===== src/rtl/beacon_pkg.sv =====
// -----------------------------------------------------------------------------
// beacon_pkg
// Shared types and default timing constants for the sound beacon.
//   state_t    : sequencer state (IDLE, TONE, GAP)
//   DEF_*      : default timing for a 100 MHz clock and a 4 kHz tone
//   max_int    : larger of two integers (constant-expression helper)
//   cnt_width  : bits needed to count 0..n-1, never less than 1
// -----------------------------------------------------------------------------
package beacon_pkg;

   typedef enum logic [1:0] {
      IDLE = 2'd0,
      TONE = 2'd1,
      GAP  = 2'd2
   } state_t;

   localparam int DEF_HALF_PERIOD_CYC = 12500;  // 100 MHz / 2 / 4 kHz
   localparam int DEF_BURST_PERIODS   = 200;    // 50 ms of tone
   localparam int DEF_GAP_PERIODS     = 800;    // 200 ms of silence
   localparam int DEF_CNT_W           = 4;

   function automatic int max_int(input int a, input int b);
      return (a > b) ? a : b;
   endfunction

   function automatic int cnt_width(input int n);
      return (n <= 1) ? 1 : $clog2(n);
   endfunction

endpackage


===== src/rtl/tone_tick_gen.sv =====
// -----------------------------------------------------------------------------
// tone_tick_gen
// Free-running half-period counter. Emits a one-cycle tick every
// HALF_PERIOD_CYC cycles. A synchronous clear restarts the count so that the
// first tick after a clear lands exactly HALF_PERIOD_CYC cycles later.
// Ports:
//   clk    in  1  system clock
//   rst    in  1  synchronous active-high reset
//   clear  in  1  synchronous restart of the half-period count
//   tick   out 1  high for one cycle at the end of every half-period
// -----------------------------------------------------------------------------
module tone_tick_gen
   import beacon_pkg::*;
#(
   parameter int HALF_PERIOD_CYC = DEF_HALF_PERIOD_CYC
) (
   input  logic clk,
   input  logic rst,
   input  logic clear,
   output logic tick
);

   localparam int           W    = cnt_width(HALF_PERIOD_CYC);
   localparam logic [W-1:0] TERM = W'(HALF_PERIOD_CYC - 1);

   logic [W-1:0] cnt;

   always_ff @(posedge clk) begin
      if (rst || clear) begin
         cnt <= '0;
      end else if (cnt == TERM) begin
         cnt <= '0;
      end else begin
         cnt <= cnt + W'(1);
      end
   end

   // Decoded from the counter register only, so the tick is glitch-free and
   // has no path from any module input.
   assign tick = (cnt == TERM);

endmodule


===== src/rtl/sound_beacon.sv =====
// -----------------------------------------------------------------------------
// sound_beacon
// Drives a piezo/speaker pin with square-wave tone bursts separated by silent
// gaps, so that a peer robot's two-mic direction finder can localise us.
// A start request latches a burst count; count 0 means run until disabled.
// Ports:
//   clk          in  1      system clock
//   rst          in  1      synchronous active-high reset
//   enable       in  1      low forces idle and clears all counters
//   start        in  1      one-cycle request, honoured only when idle
//   burst_count  in  CNT_W  number of bursts (0 = continuous)
//   speaker      out 1      square-wave tone output
//   busy         out 1      high while a sequence is running
//   done         out 1      one-cycle pulse when a finite sequence completes
//   led          out 1      copy of busy
// -----------------------------------------------------------------------------
module sound_beacon
   import beacon_pkg::*;
#(
   parameter int HALF_PERIOD_CYC = DEF_HALF_PERIOD_CYC,
   parameter int BURST_PERIODS   = DEF_BURST_PERIODS,
   parameter int GAP_PERIODS     = DEF_GAP_PERIODS,
   parameter int CNT_W           = DEF_CNT_W
) (
   input  logic             clk,
   input  logic             rst,
   input  logic             enable,
   input  logic             start,
   input  logic [CNT_W-1:0] burst_count,
   output logic             speaker,
   output logic             busy,
   output logic             done,
   output logic             led
);

   // The toggle counter counts half-periods inside a burst or a gap.
   localparam int               TOG_W     = cnt_width(2 * max_int(BURST_PERIODS, GAP_PERIODS));
   localparam logic [TOG_W-1:0] TONE_LAST = TOG_W'(2 * BURST_PERIODS - 1);
   localparam logic [TOG_W-1:0] GAP_LAST  = TOG_W'(2 * GAP_PERIODS - 1);

   state_t           state;
   logic [TOG_W-1:0] tog;
   logic [CNT_W-1:0] remaining;
   logic             tick;
   logic             accept;
   logic             tick_clear;

   assign accept     = (state == IDLE) && enable && start;
   // Restarting the half-period counter on acceptance aligns the first
   // toggle to exactly HALF_PERIOD_CYC cycles after the start edge.
   assign tick_clear = accept || !enable;

   tone_tick_gen #(
      .HALF_PERIOD_CYC (HALF_PERIOD_CYC)
   ) u_tick (
      .clk   (clk),
      .rst   (rst),
      .clear (tick_clear),
      .tick  (tick)
   );

   always_ff @(posedge clk) begin
      if (rst || !enable) begin
         state     <= IDLE;
         speaker   <= 1'b0;
         busy      <= 1'b0;
         done      <= 1'b0;
         tog       <= '0;
         remaining <= '0;
      end else begin
         done <= 1'b0;
         unique case (state)
            IDLE: begin
               if (start) begin
                  state     <= TONE;
                  speaker   <= 1'b1;
                  busy      <= 1'b1;
                  tog       <= '0;
                  remaining <= burst_count;
               end
            end

            TONE: begin
               if (tick) begin
                  if (tog == TONE_LAST) begin
                     // Burst complete; the last half-period was already low.
                     tog     <= '0;
                     speaker <= 1'b0;
                     if (remaining == '0) begin
                        // A latched count of 0 can only be seen here in
                        // continuous mode: finite runs leave TONE at 1.
                        state <= GAP;
                     end else if (remaining == CNT_W'(1)) begin
                        state     <= IDLE;
                        busy      <= 1'b0;
                        done      <= 1'b1;
                        remaining <= '0;
                     end else begin
                        remaining <= remaining - CNT_W'(1);
                        state     <= GAP;
                     end
                  end else begin
                     tog     <= tog + TOG_W'(1);
                     speaker <= ~speaker;
                  end
               end
            end

            GAP: begin
               if (tick) begin
                  if (tog == GAP_LAST) begin
                     tog     <= '0;
                     speaker <= 1'b1;
                     state   <= TONE;
                  end else begin
                     tog <= tog + TOG_W'(1);
                  end
               end
            end

            default: begin
               state   <= IDLE;
               speaker <= 1'b0;
               busy    <= 1'b0;
            end
         endcase
      end
   end

   assign led = busy;

endmodule


===== config.mk =====
export PLATFORM = asap7
export DESIGN_NAME = sound_beacon
export DESIGN_NICKNAME = d
export VERILOG_FILES = /design/src/rtl/beacon_pkg.sv /design/src/rtl/tone_tick_gen.sv /design/src/rtl/sound_beacon.sv
export SDC_FILE = /design/constraint.sdc
export NUM_CORES = 1
export LEC_CHECK = 0
export BUFFER_PORTS_ARGS = -buffer_cell BUFx4_ASAP7_75t_R
export CAP_MARGIN = 0
export CELL_PAD_IN_SITES_DETAIL_PLACEMENT = 1
export CELL_PAD_IN_SITES_GLOBAL_PLACEMENT = 1
export CORE_ASPECT_RATIO = 0.8
export CORE_MARGIN = 3
export CORE_UTILIZATION = 50
export CORNER = TC
export CTS_BUF_LIST = BUFx8_ASAP7_75t_R
export DETAILED_ROUTE_END_ITERATION = 16
export GPL_ROUTABILITY_DRIVEN = 0
export HOLD_SLACK_MARGIN = 8.0
export PLACE_DENSITY_LB_ADDON = 0.1
export SLEW_MARGIN = 20
export SYNTH_ARGS = -nofsm -noshare
export SYNTH_HDL_FRONTEND = slang
export SYNTH_SLANG_ARGS = --single-unit

===== constraint.sdc =====
# times in ps, capacitances in fF
create_clock -name clk -period 320 [get_ports clk]
set_clock_uncertainty 10 [all_clocks]
set_input_delay 16 -clock clk [delete_from_list [all_inputs] [get_ports clk]]
set_output_delay 16 -clock clk [all_outputs]
set_load 2 [all_outputs]

==> flow_summary.toml, run 1 <==
[status]
status = "finished clean"

[sta]
fin_setup_tns_ps = 0
whs_ps = 9.11
timing_hold_violations_final = 0
slew_headroom_pct = 75.9
setup_viol = 0
period_share_pct = 92.8
slew_viol_final = 0
clock.fmax_mhz = 3370
finalCriticalPeriod_ps = 297
tightest_slew_ps = 77.1
rsz0062_at_grt = "false"
setup_ws_ps = 22.9

[logic_synthesis]
yosys_register_bits = 34
synth-async-reset-ratio_pct = 0
syn-cell-area_um2 = 27.0
syn_area_per_cell_um2 = 0.128
syn_nets = 219
synth_adder_area_share_pct = 0
synth_comb_area_leader = "simple AND/OR/NAND/NOR gates"
synth_compound_area_share_pct = 15.4
synth_xor_area_share_pct = 6.60
yosysSeqAreaShare_pct = 36.8
ys.flop_type = "DFFHQNx1"
yosys_warnings = 1
synth_cell_type_count = 35
synthCells = 211
synthSimpleGateAreaFrac_pct = 35.0

[layout]
final_cells = 277
syn2layout_area_growth_pct = 13.7
design_area_um2 = 30.7
final_net_count = 238
postLayoutCoreUtil_pct = 60.6
layout-drive-gt1-share_pct = 33.8
antenna-diode-count = 0

[setup_path]
cp.depth = 6
cp_common_cell = "OR4x2"
rr_startpoint = "u_tick.cnt[2]"
r2r_setup_slack_ps = 23
startpoint = "u_tick.cnt[2]"
cp_cell_sequence = "OR4x2, OR3x2, OR4x2, NOR2x2, XNOR2x1, AND2x4"
cp-start-kind = "flop"
cpPeakStageDelay_ps = 62
crit_slowest_cell = "DFFHQNx1"
crit_type = "flop to flop"
crit_path_end = "u_tick.cnt[13]"
path_buf_inv = 0
critPathTopFamily = "simple AND/OR/NAND/NOR gates"
cp-end-kind = "flop"
r2r_cells = 6
crit_path_max_fanout = 5
reg2reg_to = "u_tick.cnt[13]"
cp_data_required_time_ps = 346
arrival_ps = 323

[pwr]
leakagePower_nw = 28.6
worst_ir_drop_vdd_mv = 2.92
p_total_mw = 0.265
p_per_area_nw_per_um2 = 8640

[place]
place.detailed.hpwl_um = 416
port-buffer-count = 11
post-place-ws_ps = 21.2
dp_cells = 267
postPlaceCellArea_um2 = 29.4

[drt]
vias_per_cell = 6.84
routedWlPerCell_um = 1.88
drtPass1Iterations = 3
wl_m4_um = 45
drt-m2-wl_um = 246
drt_iter0_drc = 26
ant_nets = 0
routed_wl_um = 521
routed-wl-m3_um = 214
vias = 1896
drc = 0

[clock_tree]
cts-root-buf = "BUFx8"
insertion_delay_ps = 47
cts_buffer_depth = 2
cts_made_buffers = 5
clkSlewWorstSetupHoldPaths_ps = 14
cts_tree = "done"
cts.sinks = 34
postCtsSetupBuffers = 0
cts_htree_levels = 2

[grt]
use_m2_pct = 9.09
grt_pass1_vias = 1860
busiest_layer = "M2"
use_m3_pct = 5.81
gr-usage-m4_pct = 1.77
grt_pass1_wl_um = 863
grt.total_usage_pct = 3.60
grt_overflow_total = 0
grt_max_degree = 22

[run]
maxCapViolations = 0

[hold_path]
min-delay-path-class = "input port to flop"
whs_path_depth = 3
min_from = "burst_count[2]"

[floorplanning]
dieArea_um2 = 179
row_count = 23
die_height_um = 12.6
die_w_um = 14.2
core-area_um2 = 50.6
initial_utilization_pct = 53.2
io_pins = 12
[flip-flops by register name (all words and copies together) (netlist names)]
name	count
busy	1
state	2
tog	11
remaining	4
speaker	1
u_tick.cnt	14
done	1
[what timing repair did]
| item | 4_1_cts | 5_1_grt |
|---|---|---|
| endpoints found under the hold margin | 3 | 0 |
| resized for setup | 0 | 0 |
| hold buffers | 2 | 0 |
[worst min-delay path: cells and delay by family]
kind                   cells  cell delay (ps)
AOI/OAI and AO/OA          2               41
buffers and inverters      1               22
[cells in the mapped netlist (4+ instances only)]
library cell,count,area share [%]
AND4x1,9,3.4
XOR2x2,5,3.0
XNOR2x2,5,3.0
OR3x1,7,2.3
NAND2x1,14,4.5
NOR2x1,8,2.6
AND2x2,14,4.5
OA21x2,9,3.4
AND5x1,6,2.6
AO21x1,6,1.9
INVx1,23,3.7
AO32x1,5,2.2
DFFHQNx1,34,37
AND3x1,18,5.8
OAI21x1,6,2.6
AND3x2,4,1.5
OR4x1,5,1.9
BUFx2,6,1.6
AOI21x1,4,1.7
[cells by family (layout without fill, tap and decap cells)]
group | count (synthesis) | in the layout
flops | 34 | 34
simple gates | 98 | 98
buf+inv | 31 | 51
xor+xnor | 11 | 11
compound gates | 37 | 37
[power breakdown]
part	internal [mW]	leakage (nW)	switching, mW
Clock	0.0648	1.51	0.0424
Combinational	0.0124	19.6	0.0142
Sequential	0.129	7.47	0.00229
Total	0.206	28.6	0.0589
[final cells by class]
type	instances	area, µm²
clock buffer	6	1.05
clock inverter	2	0.102
fill	359	20.0
inverter	23	1.01
multi-input combinational	146	15.4
sequential	34	9.91
tap	46	1.34
timing repair buffer	20	1.88
[layout by cell type, fill, tap and decap left out, types with 2 or more instances in the layout]
cell type,count
DFFHQNx1,34
INVx1,24
AND3x1,18
AND2x2,14
NAND2x1,14
BUFx4,11
AND4x1,9
OA21x2,9
NOR2x1,8
OR3x1,7
BUFx3,7
OAI21x1,6
AND5x1,6
AO21x1,6
BUFx8,6
OR4x1,5
XOR2x2,5
XNOR2x2,5
AO32x1,5
AND3x2,4
AOI21x1,4
OR2x2,3
OR4x2,3
NOR3x1,2
AOI211x1,2
OA211x2,2
BUFx2,2
[how the worst min path moves through the flow]
stage	end	slack, ps
floorplan	speaker	23
detailed placement	speaker	50
global placement	speaker	49
finish	remaining[2]	9
CTS	speaker	8
global route	remaining[2]	9
[per-layer routing]
layer / vias to the layer above / share of wire [%]
M1: 778 / -
M2: 1028 / 47
M3: 79 / 41
M4: 11 / 8.6
M5: 0 / 2.7
M6: 0 / 0
M7: - / 0
Power figures use the tool's default switching activity.
==> run 2, diff against run 1 <==
--- a/config.mk
+++ b/config.mk
@@ -10,14 +10,13 @@
 export CELL_PAD_IN_SITES_DETAIL_PLACEMENT = 1
 export CELL_PAD_IN_SITES_GLOBAL_PLACEMENT = 1
 export CORE_ASPECT_RATIO = 0.8
-export CORE_MARGIN = 3
 export CORE_UTILIZATION = 50
 export CORNER = TC
 export CTS_BUF_LIST = BUFx8_ASAP7_75t_R
 export DETAILED_ROUTE_END_ITERATION = 16
 export GPL_ROUTABILITY_DRIVEN = 0
 export HOLD_SLACK_MARGIN = 8.0
-export PLACE_DENSITY_LB_ADDON = 0.1
+export PLACE_DENSITY = 0.82
 export SLEW_MARGIN = 20
 export SYNTH_ARGS = -nofsm -noshare
 export SYNTH_HDL_FRONTEND = slang
==> flow_summary.toml, run 2 (synthesized netlist as in run 1, its figures left out) <==
[setup_path]
rr_startpoint = "u_tick.cnt[6]"
path_buf_inv = 0
r2r_cells = 6
startpoint = "u_tick.cnt[6]"
cp_cell_sequence = "OR4x1, OR3x2, OR4x2, NOR2x2, XNOR2x1, AND2x4"
cp-end-kind = "flop"
critPathTopFamily = "simple AND/OR/NAND/NOR gates"
arrival_ps = 324
cp-start-kind = "flop"
crit_type = "flop to flop"
cp_data_required_time_ps = 346
crit_path_max_fanout = 5
r2r_setup_slack_ps = 23
crit_slowest_cell = "DFFHQNx1"
cpPeakStageDelay_ps = 66
reg2reg_to = "u_tick.cnt[13]"

[drt]
drc = 0
vias_per_cell = 6.95
drt_iter0_drc = 27
drt-m2-wl_um = 237
wl_m4_um = 37
routedWlPerCell_um = 1.83
drtPass1Iterations = 3
routed-wl-m3_um = 225
ant_nets = 0
routed_wl_um = 512
vias = 1947

[place]
post-place-ws_ps = 22.6
place.detailed.hpwl_um = 395
port-buffer-count = 11

[pwr]
leakagePower_nw = 28.7
worst_ir_drop_vdd_mv = 2.34
p_per_area_nw_per_um2 = 8770

[sta]
setup_viol = 0
period_share_pct = 92.9
slew_headroom_pct = 76.0
tightest_slew_ps = 76.7
timing_hold_violations_final = 0
rsz0062_at_grt = "false"
clock.fmax_mhz = 3360
slew_viol_final = 0
setup_ws_ps = 22.7
fin_setup_tns_ps = 0
finalCriticalPeriod_ps = 297

[layout]
largest_reg_flops = 14
final_net_count = 239
layout-drive-gt1-share_pct = 34.5
syn2layout_area_growth_pct = 14.4
layout_common_cells = "DFFHQNx1 (34), INVx1 (23), AND3x1 (18)"
antenna-diode-count = 0
biggestRegsByFlops = "u_tick.cnt (14), tog (11), remaining (4)"
final_common_cell = "DFFHQNx1"
top_register = "u_tick.cnt"

[clock_tree]
cts.sinks = 34
insertion_delay_ps = 48
cts_buffer_depth = 2
cts_resized = 0
clkSlewWorstSetupHoldPaths_ps = 15
cts_made_buffers = 5
cts_tree = "done"
cts_htree_levels = 2
cts-root-buf = "BUFx8"
postCtsSetupBuffers = 0

[grt]
grt_overflow_total = 0
grt_pass1_vias = 1766
grt_max_degree = 22
grt_pass1_wl_um = 829
grt.total_usage_pct = 7.56

[status]
status = "finished clean"

[floorplanning]
dieArea_um2 = 87.5
die_height_um = 8.57
io_pins = 12
row_count = 24
initial_utilization_pct = 51.0
die_w_um = 10.2
core-area_um2 = 52.8

[run]
maxCapViolations = 0

[hold_path]
min_from = "rst"
holdPathEnd = "speaker"
min-delay-path-class = "input port to flop"
whs_path_depth = 4
==> run 2: cell count changes in the layout (fill, tap and decap cells not counted) <==
cell   previous run  this run
BUFx2             2         3
INVx4             0         1
INVx1            24        23
==> run 2: metal layers <==
metal  GRT usage [%]  vias to the layer above  part of all wire, %
M7                 0                        -                    0
M6                 0                        0                    0
M5              2.42                        0                  2.1
M4              2.63                       14                  7.2
M3              12.5                       79                   44
M2              19.8                     1074                   46
M1                 -                      780                    -
==> run 2: cell type report <==
type | count | area, µm²
inverter | 23 | 1.01
clock inverter | 2 | 0.146
sequential | 34 | 9.91
timing repair buffer | 21 | 1.95
clock buffer | 6 | 1.05
tap | 48 | 1.40
multi-input combinational | 146 | 15.4
fill | 385 | 22.0
==> run 2: through the flow <==
stage	util (%)	power [mW]	instances	hold WS (ps)	area, µm²
after floorplan	-	0.156	211	22.8	27.0
after global placement	55.7	0.160	269	48.8	29.4
after detailed placement	55.7	0.161	269	48.4	29.4
after CTS	58.4	0.271	280	8.64	30.8
after global routing	58.4	0.276	280	10.8	30.8
final	58.4	0.271	280	9.27	30.8
==> run 2: how the worst max path moves through the flow <==
stage / slack, ps / depth (start not counted) / endpoint
2_1_floorplan: 23 / 6 / u_tick.cnt[13]
4_1_cts: 24 / 6 / u_tick.cnt[13]
6_report: 23 / 6 / u_tick.cnt[13]
3_5_place_dp: 23 / 6 / u_tick.cnt[13]
5_1_grt: 17 / 6 / u_tick.cnt[13]
3_3_place_gp: 28 / 6 / u_tick.cnt[13]
==> run 2: repair_timing <==
| action | 4_1_cts | 5_1_grt |
|---|---|---|
| hold endpoints to repair | 4 | 0 |
| setup endpoints to repair | 0 | 0 |
| hold buffers | 3 | 0 |
==> run 2: power by group <==
group | leakage (nW) | internal [mW] | switching (mW) | total (mW)
Sequential | 7.47 | 0.129 | 0.00226 | 0.131
Clock | 1.59 | 0.0658 | 0.0471 | 0.113
Combinational | 19.7 | 0.0126 | 0.0142 | 0.0268
==> run 2: tightest hold or removal path, stage by stage <==
cell	delay, ps
BUFx4	19
INVx1	8
NAND2x1	21
AOI211x1	14
==> run 3, diff against run 2 <==
--- a/config.mk
+++ b/config.mk
@@ -5,7 +5,7 @@
 export SDC_FILE = /design/constraint.sdc
 export NUM_CORES = 1
 export LEC_CHECK = 0
-export BUFFER_PORTS_ARGS = -buffer_cell BUFx4_ASAP7_75t_R
+export BUFFER_PORTS_ARGS = -buffer_cell BUFx2_ASAP7_75t_R
 export CAP_MARGIN = 0
 export CELL_PAD_IN_SITES_DETAIL_PLACEMENT = 1
 export CELL_PAD_IN_SITES_GLOBAL_PLACEMENT = 1
==> flow_summary.toml, run 3 (synthesized netlist as in run 1, its figures left out) <==
[status]
status = "finished clean"

[drt]
drt-m2-wl_um = 231
ant_nets = 0
drc = 0
highest_layer = "M5"
routed_wl_um = 525
routedWlPerCell_um = 1.86
vias = 1946
routed-wl-m3_um = 245
drtPass1Iterations = 3
wl_m4_um = 39
vias_per_cell = 6.90
drt_iter0_drc = 44

[sta]
period_share_pct = 92.6
slew_viol_final = 0
tightest_slew_ps = 75.6
setup_viol = 0
clock.fmax_mhz = 3380
whs_ps = 9.89
finalCriticalPeriod_ps = 296
fin_setup_tns_ps = 0
slew_headroom_pct = 76.4
timing_hold_violations_final = 0
rsz0062_at_grt = "false"

[layout]
fillers = 386
final_net_count = 241
antenna-diode-count = 0
biggestRegsByFlops = "u_tick.cnt (14), tog (11), remaining (4)"
top_register = "u_tick.cnt"
postLayoutCoreUtil_pct = 58.0
layout_common_cells = "DFFHQNx1 (34), INVx1 (23), AND3x1 (18)"
final_common_cell = "DFFHQNx1"
syn2layout_area_growth_pct = 13.7
largest_reg_flops = 14
layout-drive-gt1-share_pct = 35.0
design_area_um2 = 30.7

[floorplanning]
initial_utilization_pct = 51.0
io_pins = 12
die_height_um = 8.57
core-area_um2 = 52.8
row_count = 24
die_w_um = 10.2
dieArea_um2 = 87.5

[clock_tree]
cts_tree = "done"
insertion_delay_ps = 47
cts_buffer_depth = 2
cts.sinks = 34
clkSlewWorstSetupHoldPaths_ps = 15
cts-root-buf = "BUFx8"
cts_made_buffers = 5
postCtsSetupBuffers = 0
cts_htree_levels = 2
cts_resized = 0

[place]
place.detailed.hpwl_um = 404
postPlaceCellArea_um2 = 29.1
port-buffer-count = 11

[setup_path]
cpPeakStageDelay_ps = 66
cp-start-kind = "flop"
crit_path_max_fanout = 5
rr_startpoint = "tog[1]"
cp_cell_sequence = "OR4x1, OR4x1, INVx1, AND4x1, XNOR2x2, AND2x2"
r2r_cells = 6
r2r_setup_slack_ps = 24
arrival_ps = 330
crit_type = "flop to flop"
crit_slowest_cell = "DFFHQNx1"
cp_data_required_time_ps = 354
cp-end-kind = "flop"
reg2reg_to = "tog[10]"
cp_common_cell = "OR4x1"

[pwr]
p_int_mw = 0.206
p_per_area_nw_per_um2 = 8770
pwr-share-comb_pct = 9.7
leakagePower_nw = 28.2
seqPwrFrac_pct = 48.7
worst_ir_drop_vdd_mv = 2.61
p_sw_mw = 0.0626
p_total_mw = 0.269
sw_frac_of_total_pct = 23.3
clkPwrFrac_pct = 41.6

[hold_path]
min_from = "burst_count[3]"
min-delay-path-class = "input port to flop"
holdPathEnd = "remaining[3]"
whs_path_depth = 4

[run]
maxCapViolations = 0

[grt]
grt_overflow_total = 0
grt_max_degree = 22
grt_pass1_vias = 1906
grt_pass1_wl_um = 893
grt.total_usage_pct = 7.93
run 3: changes by cell type in the layout (fill, tap and decap cells not counted), sizes merged:
| cell | delta |
|---|---|
| BUF | +2 |
run 3: metal layers:
metal / global-route usage, % / vias to the layer above
M1: - / 783
M2: 19.8 / 1051
M3: 14.6 / 96
M4: 2.58 / 16
M5: 1.81 / 0
M6: 0 / 0
M7: 0 / -
run 3: repair_timing:
action,in CTS,in global routing
hold buffers,5,0
setup endpoints to repair,0,0
hold endpoints to repair,5,0
run 3: critical path: cells and delay by family (launching register included):
family,cells,cell delay [ps]
simple gates,4,159
xor+xnor,1,35
buf+inv,1,21
flops,1,66
run 3: layout make-up:
class | count | area (µm²) | share of cell area (%)
clock inverters | 2 | 0.146 | 0.476
inverters | 23 | 1.01 | 3.28
well taps | 48 | 1.40 | 4.56
flip-flops and latches | 34 | 9.91 | 32.3
multi-input cells | 146 | 15.4 | 50.1
clock buffers | 6 | 1.05 | 3.42
repair buffers | 23 | 1.78 | 5.80
run 3: worst max-delay path by stage:
stage	slack (ps)	end	from
after floorplan	23	u_tick.cnt[13]	u_tick.cnt[0]
after CTS	26	u_tick.cnt[13]	u_tick.cnt[2]
after global placement	28	u_tick.cnt[13]	u_tick.cnt[2]
final	24	tog[10]	tog[1]
after detailed placement	25	u_tick.cnt[13]	u_tick.cnt[6]
after global routing	17	tog[10]	tog[1]
run 3: power groups by stage:
stage          Sequential, mW  Clock [mW]  Combinational (mW)
6_report                0.131       0.112              0.0262
3_3_place_gp            0.135           0              0.0244
5_1_grt                 0.131       0.117              0.0276
4_1_cts                 0.131       0.113              0.0262
2_1_floorplan           0.134           0              0.0215
3_5_place_dp            0.135           0              0.0250
run 3: metrics by stage:
step | worst slack [ps] | instances
2_1_floorplan | 22.7 | 211
3_3_place_gp | 28.3 | 269
3_5_place_dp | 24.6 | 269
4_1_cts | 25.5 | 282
5_1_grt | 16.7 | 282
6_report | 23.8 | 282
